**config.mk**
```make
export PLATFORM = asap7
export DESIGN_NAME = lfp_mac_acc_q6_11_flat
export DESIGN_NICKNAME = d
export VERILOG_FILES = /design/src/rtl/lfp_mac_acc_q6_11_if.sv /design/src/rtl/lfp_mac_acc_q6_11.sv /design/src/flat_wrapper.sv
export SDC_FILE = /design/constraint.sdc
export NUM_CORES = 1
export LEC_CHECK = 0
export BUFFER_PORTS_ARGS = -buffer_cell BUFx2_ASAP7_75t_R
export CAP_MARGIN = 20
export CORE_ASPECT_RATIO = 0.6
export CORE_MARGIN = 1
export CORE_UTILIZATION = 45
export CORNER = TC
export DETAILED_ROUTE_END_ITERATION = 6
export GPL_TIMING_DRIVEN = 0
export MAX_ROUTING_LAYER = M5
export PLACE_DENSITY_LB_ADDON = 0.25
export SLEW_MARGIN = 20
export SYNTH_ARGS = -nofsm -noshare
export SYNTH_HDL_FRONTEND = slang
export SYNTH_SLANG_ARGS = --single-unit
export TNS_END_PERCENT = 5
```
**constraint.sdc**
```tcl
# times in ps, capacitances in fF
create_clock -name clk -period 1020 [get_ports clk]
set_clock_uncertainty 10 [all_clocks]
set_input_delay 102 -clock clk [delete_from_list [all_inputs] [get_ports clk]]
set_output_delay 102 -clock clk [all_outputs]
set_load 2 [all_outputs]
```
**src/rtl/lfp_mac_acc_q6_11_if.sv**
```systemverilog
// Operand-in and result-out valid/ready streams for the Q6.11 MAC engine.
// The master side drives the operands and consumes the result.
interface lfp_mac_acc_q6_11_if #(
  parameter int DATA_W = 18
);
  logic                     clear;
  logic                     in_valid;
  logic                     in_ready;
  logic signed [DATA_W-1:0] in0_q;
  logic signed [DATA_W-1:0] in1_q;
  logic                     out_valid;
  logic                     out_ready;
  logic signed [DATA_W-1:0] out_q;
  logic                     out_sat;

  modport master (
    output clear, in_valid, in0_q, in1_q, out_ready,
    input  in_ready, out_valid, out_q, out_sat
  );

  modport slave (
    input  clear, in_valid, in0_q, in1_q, out_ready,
    output in_ready, out_valid, out_q, out_sat
  );
endinterface

```
**src/rtl/lfp_mac_acc_q6_11.sv**
```systemverilog
// Sequential Q6.11 dot-product engine: accumulates LEN full-precision products,
// then emits one rounded (half toward +inf), saturated Q6.11 result.
//
// state    | meaning
// ---------+--------------------------------------------------------------
// ST_ACC   | accepting operand pairs, one product per cycle
// ST_DRAIN | last product folds into acc; result rounded, saturated, latched
// ST_OUT   | result held on out_q/out_sat until out_ready
module lfp_mac_acc_q6_11 #(
  parameter int DATA_W = 18,
  parameter int FRAC   = 11,
  parameter int LEN    = 16,
  parameter int ACC_W  = 48
) (
  input logic                 clk,
  input logic                 rst_n,
  lfp_mac_acc_q6_11_if.slave  bus
);
  localparam int PROD_W = 2 * DATA_W;
  localparam int SUM_W  = ACC_W + 1;
  localparam int CNT_W  = (LEN > 1) ? $clog2(LEN) : 1;
  localparam logic [CNT_W-1:0] CNT_LAST = CNT_W'(LEN - 1);

  localparam logic signed [SUM_W-1:0] HALF = SUM_W'(1) <<< (FRAC - 1);
  localparam logic signed [SUM_W-1:0] MAXV = (SUM_W'(1) <<< (DATA_W - 1)) - SUM_W'(1);
  localparam logic signed [SUM_W-1:0] MINV = -MAXV - SUM_W'(1);

  typedef enum logic [1:0] {
    ST_ACC   = 2'd0,
    ST_DRAIN = 2'd1,
    ST_OUT   = 2'd2
  } state_t;

  state_t                    state;
  logic [CNT_W-1:0]          cnt;
  logic signed [ACC_W-1:0]   acc;
  logic signed [PROD_W-1:0]  prod;
  logic                      prod_v;
  logic                      in_ready_r;
  logic                      out_valid_r;
  logic signed [DATA_W-1:0]  out_q_r;
  logic                      out_sat_r;

  logic signed [PROD_W-1:0]  a_ext;
  logic signed [PROD_W-1:0]  b_ext;
  logic signed [PROD_W-1:0]  prod_nxt;
  logic signed [SUM_W-1:0]   sum_ext;
  logic signed [SUM_W-1:0]   rnd_sum;
  logic signed [SUM_W-1:0]   r;
  logic signed [DATA_W-1:0]  res_q;
  logic                      res_sat;

  assign a_ext    = PROD_W'(bus.in0_q);
  assign b_ext    = PROD_W'(bus.in1_q);
  assign prod_nxt = a_ext * b_ext;

  // Pending product is folded in here, so DRAIN sees the complete sum a cycle early.
  assign sum_ext = SUM_W'(acc) + (prod_v ? SUM_W'(prod) : '0);
  assign rnd_sum = sum_ext + HALF;
  assign r       = rnd_sum >>> FRAC;

  always_comb begin
    res_sat = 1'b0;
    res_q   = r[DATA_W-1:0];
    if (r > MAXV) begin
      res_q   = MAXV[DATA_W-1:0];
      res_sat = 1'b1;
    end else if (r < MINV) begin
      res_q   = MINV[DATA_W-1:0];
      res_sat = 1'b1;
    end
  end

  always_ff @(posedge clk or negedge rst_n) begin
    if (!rst_n) begin
      state       <= ST_ACC;
      cnt         <= '0;
      acc         <= '0;
      prod        <= '0;
      prod_v      <= 1'b0;
      in_ready_r  <= 1'b1;
      out_valid_r <= 1'b0;
      out_q_r     <= '0;
      out_sat_r   <= 1'b0;
    end else if (bus.clear) begin
      state       <= ST_ACC;
      cnt         <= '0;
      acc         <= '0;
      prod_v      <= 1'b0;
      in_ready_r  <= 1'b1;
      out_valid_r <= 1'b0;
    end else begin
      acc    <= sum_ext[ACC_W-1:0];
      prod_v <= 1'b0;
      case (state)
        ST_ACC: begin
          if (bus.in_valid && in_ready_r) begin
            prod   <= prod_nxt;
            prod_v <= 1'b1;
            if (cnt == CNT_LAST) begin
              cnt        <= '0;
              state      <= ST_DRAIN;
              in_ready_r <= 1'b0;
            end else begin
              cnt <= cnt + 1'b1;
            end
          end
        end
        ST_DRAIN: begin
          out_q_r     <= res_q;
          out_sat_r   <= res_sat;
          out_valid_r <= 1'b1;
          state       <= ST_OUT;
        end
        ST_OUT: begin
          if (bus.out_ready) begin
            acc         <= '0;
            out_valid_r <= 1'b0;
            in_ready_r  <= 1'b1;
            state       <= ST_ACC;
          end
        end
        default: begin
          state      <= ST_ACC;
          in_ready_r <= 1'b1;
        end
      endcase
    end
  end

  assign bus.in_ready  = in_ready_r;
  assign bus.out_valid = out_valid_r;
  assign bus.out_q     = out_q_r;
  assign bus.out_sat   = out_sat_r;
endmodule

```
**src/flat_wrapper.sv**
```systemverilog
// flat-port wrapper written by rule: the top's interface ports become plain ports
module lfp_mac_acc_q6_11_flat 
#(
  parameter int DATA_W = 18,
  parameter int FRAC   = 11,
  parameter int LEN    = 16,
  parameter int ACC_W  = 48
)
  (clk, rst_n, bus_clear, bus_in_valid, bus_in0_q, bus_in1_q, bus_out_ready, bus_in_ready, bus_out_valid, bus_out_q, bus_out_sat);
  lfp_mac_acc_q6_11_if #(.DATA_W(DATA_W)) bus_i ();
  input logic clk;
  input logic rst_n;
  input wire logic [$bits(bus_i.clear)-1:0] bus_clear;
  input wire logic [$bits(bus_i.in_valid)-1:0] bus_in_valid;
  input wire logic [$bits(bus_i.in0_q)-1:0] bus_in0_q;
  input wire logic [$bits(bus_i.in1_q)-1:0] bus_in1_q;
  input wire logic [$bits(bus_i.out_ready)-1:0] bus_out_ready;
  output wire logic [$bits(bus_i.in_ready)-1:0] bus_in_ready;
  output wire logic [$bits(bus_i.out_valid)-1:0] bus_out_valid;
  output wire logic [$bits(bus_i.out_q)-1:0] bus_out_q;
  output wire logic [$bits(bus_i.out_sat)-1:0] bus_out_sat;
  assign bus_i.clear = bus_clear;
  assign bus_i.in_valid = bus_in_valid;
  assign bus_i.in0_q = bus_in0_q;
  assign bus_i.in1_q = bus_in1_q;
  assign bus_i.out_ready = bus_out_ready;
  assign bus_in_ready = bus_i.in_ready;
  assign bus_out_valid = bus_i.out_valid;
  assign bus_out_q = bus_i.out_q;
  assign bus_out_sat = bus_i.out_sat;
  lfp_mac_acc_q6_11 #(.DATA_W(DATA_W), .FRAC(FRAC), .LEN(LEN), .ACC_W(ACC_W)) u_core (.clk(clk), .rst_n(rst_n), .bus(bus_i));
endmodule
```
==> reports/metrics.yaml <==
status: "complete, but fails checks"
failed_checks: "negative setup slack"
p_seq_share_pct: 5.1
cts.clk_slew.worst_paths_ps: 23
regArea_sq_um: 42.5
hold_buffers: 0
grt_pass1_wl_um: 12500
grt_max_degree: 45
final_layout_size_suffix_gt1_share_pct: 42.4
n_antenna_cell: 0
ff2ff_setup_slack_ps: 25
numCtsBuffers: 9
netlist.area_leader.share_pct: 17.6
internal-power_mw: 2.05
cp_data_required_time_ps: 1065
synth_top_area_cell: "FAx1"
syn_avg_cell_area_sq_um: 0.117
netlist_instances: 2885
wl_per_cell_um: 2.43
crit_top_cell: "FAx1"
yosysWarningCount: 1
synthArstFlopShare_pct: 100
cts.sinks: 112
multiInputGateArea_sq_um: 258
switching_share_pct: 44.2
ant_nets: 0
finalNonFillerCells: 3330
ioPinCount: 62
crit_family: "adder cells"
setup_ws_ps: -8.66
utilization_pct: 49.2
fin_crit_ps: 1029
combPwrFrac_pct: 92.5
drt_iter0_drc: 680
p_leak_nw: 276
route.m3.wl_um: 3450
grt.total_usage_pct: 14.7
grt_overflow: 0
place_ws_ps: -187
yosysMostFrequentCell: "INVx1"
fillers: 3898
synthToLayoutAreaGrowth_pct: 8.24
cap_viol_max_count: 0
tns_ps: -11.9
timing_worst_setup_path_type: "in -> reg"
initial_core_util_pct: 45.4
drt_pre_antenna_iters: 4
yosysUniqueCellTypes: 54
design.die.area_sq_um: 868
routed_wl_um: 8090
synth_seq_area_share_pct: 12.6
worst_pin_slew_ps: 220
die_width_um: 37.4
max_freq_ghz: 0.972
top_layer: "M5"
coreArea_sq_um: 744
vias: 25315
slowest_stage: "FAx1"
cts-root-buf: "BUFx8"
crit_path_start_kind: "primary input"
dp_hpwl_um: 6820
maxSlewViolCount: 0
syn_area_sq_um: 338
crit_fanout: 6
setup_viol: 2
finalHoldViolCount: 0
first_global_vias: 23125
viasPerCell: 7.60
synth_seq_cells: 112
yosys-top-cells-count: "INVx1 (566), AND2x2 (422), FAx1 (291)"
p_clk_share_pct: 2.3
p_switching_mw: 1.62
ys_top_cells_by_area: "FAx1 (18%), DFFASRHQNx1 (13%), AND2x2 (11%), XNOR2x2 (8.7%), INVx1 (7.3%)"
wl_m4_um: 1170
drcViolationCount: 0
gp_congestion: 0.680
powerDensity_mw_per_mm2: 10000
power_mw: 3.67
wl_m2_um: 3380
cts_buffer_depth: 2
slew_headroom_pct: 31.4
fp-row-count: 78
clk_latency_ps: 62
io_buffer_count: 50
cp-end-kind: "flip-flop"
finalCritPeriodShare_pct: 101
cts_tree: "done"
post-place-cells: 3244
critPathBufInv: 12
final_nets: 3461
rsz0062_at_grt: "true"
h-tree-depth: 3
max_stage_delay_ps: 75
synth_top_flop_cell: "DFFASRHQNx1"
die_y_um: 23.2
worstPathArrival_ps: 1074
peakVddDrop_v: 0.00914
hold_class: "in -> async"
==> layout by cell type (no fill, tap or decap), types with 99 or more instances in the layout <==
| master | instances |
|---|---|
| NAND2x1 | 99 |
| INVx1 | 564 |
| BUFx3 | 103 |
| XNOR2x2 | 183 |
| NOR2x1 | 137 |
| TIEHIx1 | 112 |
| AO21x1 | 114 |
| BUFx2 | 136 |
| DFFASRHQNx1 | 112 |
| FAx1 | 291 |
| AND2x2 | 414 |
| XOR2x2 | 128 |
==> per-stage QoR <==
| stage | hold WS [ps] | cell area, sq um |
|---|---|---|
| finish | 37.1 | 366 |
| detailed placement | 49.3 | 354 |
| global placement | 48.4 | 354 |
| CTS | 35.6 | 363 |
| floorplan | 46.6 | 344 |
| global route | 34.9 | 366 |
==> path summary, 6_finish.rpt <==
kind | startpoint | endpoint | cells after the start
min in group clk | u_core.bus.out_valid | u_core.bus.out_valid | 1
worst min register to register | u_core.bus.out_valid | u_core.bus.out_valid | 1
worst min-delay path | rst_n | u_core.acc[9] | 1
max in group asynchronous | rst_n | u_core.acc[38] | 2
worst max register to register | u_core.prod_v | u_core.bus.out_q[15] | 28
worst max-delay path | bus_in1_q[4] | u_core.prod[35] | 35
==> final cells by class <==
cell class / count / area share, %
Clock inverter: 5 / 0.136
Tap cell: 196 / 1.56
Inverter: 568 / 6.81
Timing Repair Buffer: 135 / 3.51
Buffer: 145 / 3.89
Clock buffer: 11 / 0.498
Multi-Input combinational cell: 2046 / 70.6
Tie cell: 112 / 1.34
Sequential cell: 112 / 11.6
==> sequential cells by signal (all words and copies together) (netlist names) <==
register and cells:
u_core.prod_v 1, u_core.bus.in_ready 1, u_core.prod 36, u_core.cnt 4, u_core.bus.out_q 18, u_core.state 2, u_core.bus.out_sat 1, u_core.acc 48
u_core.bus.out_valid 1
==> power groups by stage <==
stage	clock, mW	combinational (mW)	sequential, mW
after floorplan	0	2.91	0.187
after global placement	0	3.13	0.192
after detailed placement	0	3.15	0.192
after CTS	0.0878	3.33	0.189
after global routing	0.0918	3.53	0.191
final	0.0860	3.39	0.189
==> cell families after synthesis <==
kind of cell | count (synthesis) | share of synthesized area [%]
xor gates and xnor gates | 314 | 14.9
adders and majority gates | 357 | 20.1
buffers and inverters | 726 | 11.1
other | 1 | 0.0129
DFF | 112 | 12.6
AOI/OAI and AO/OA | 421 | 15.3
and+or+nand+nor | 954 | 26.0
==> layer usage <==
layer | vias up | global-route usage, %
M1 | 8816 | -
M5 | 0 | 0.974
M6 | 0 | -
M7 | - | -
M3 | 1788 | 19.5
M2 | 14593 | 30.8
M4 | 118 | 4.27
==> worst register-to-register path: cells and delay by family, from the launching register on <==
family | cells | stage delay [ps]
adder cells (fa/ha/maj) | 1 | 40
flip-flops | 1 | 62
AO/OA/AOI/OAI | 8 | 270
AND/OR/NAND/NOR | 8 | 321
XOR/XNOR | 1 | 24
buffers and inverters | 10 | 251
==> timing repair <==
| action | in CTS | in global routing |
|---|---|---|
| gates resized for setup | 53 | 31 |
| setup endpoints to repair | 7 | 19 |
| pin swaps | 35 | 48 |
| setup buffers | 57 | 26 |
Power figures use the tool's default switching activity.
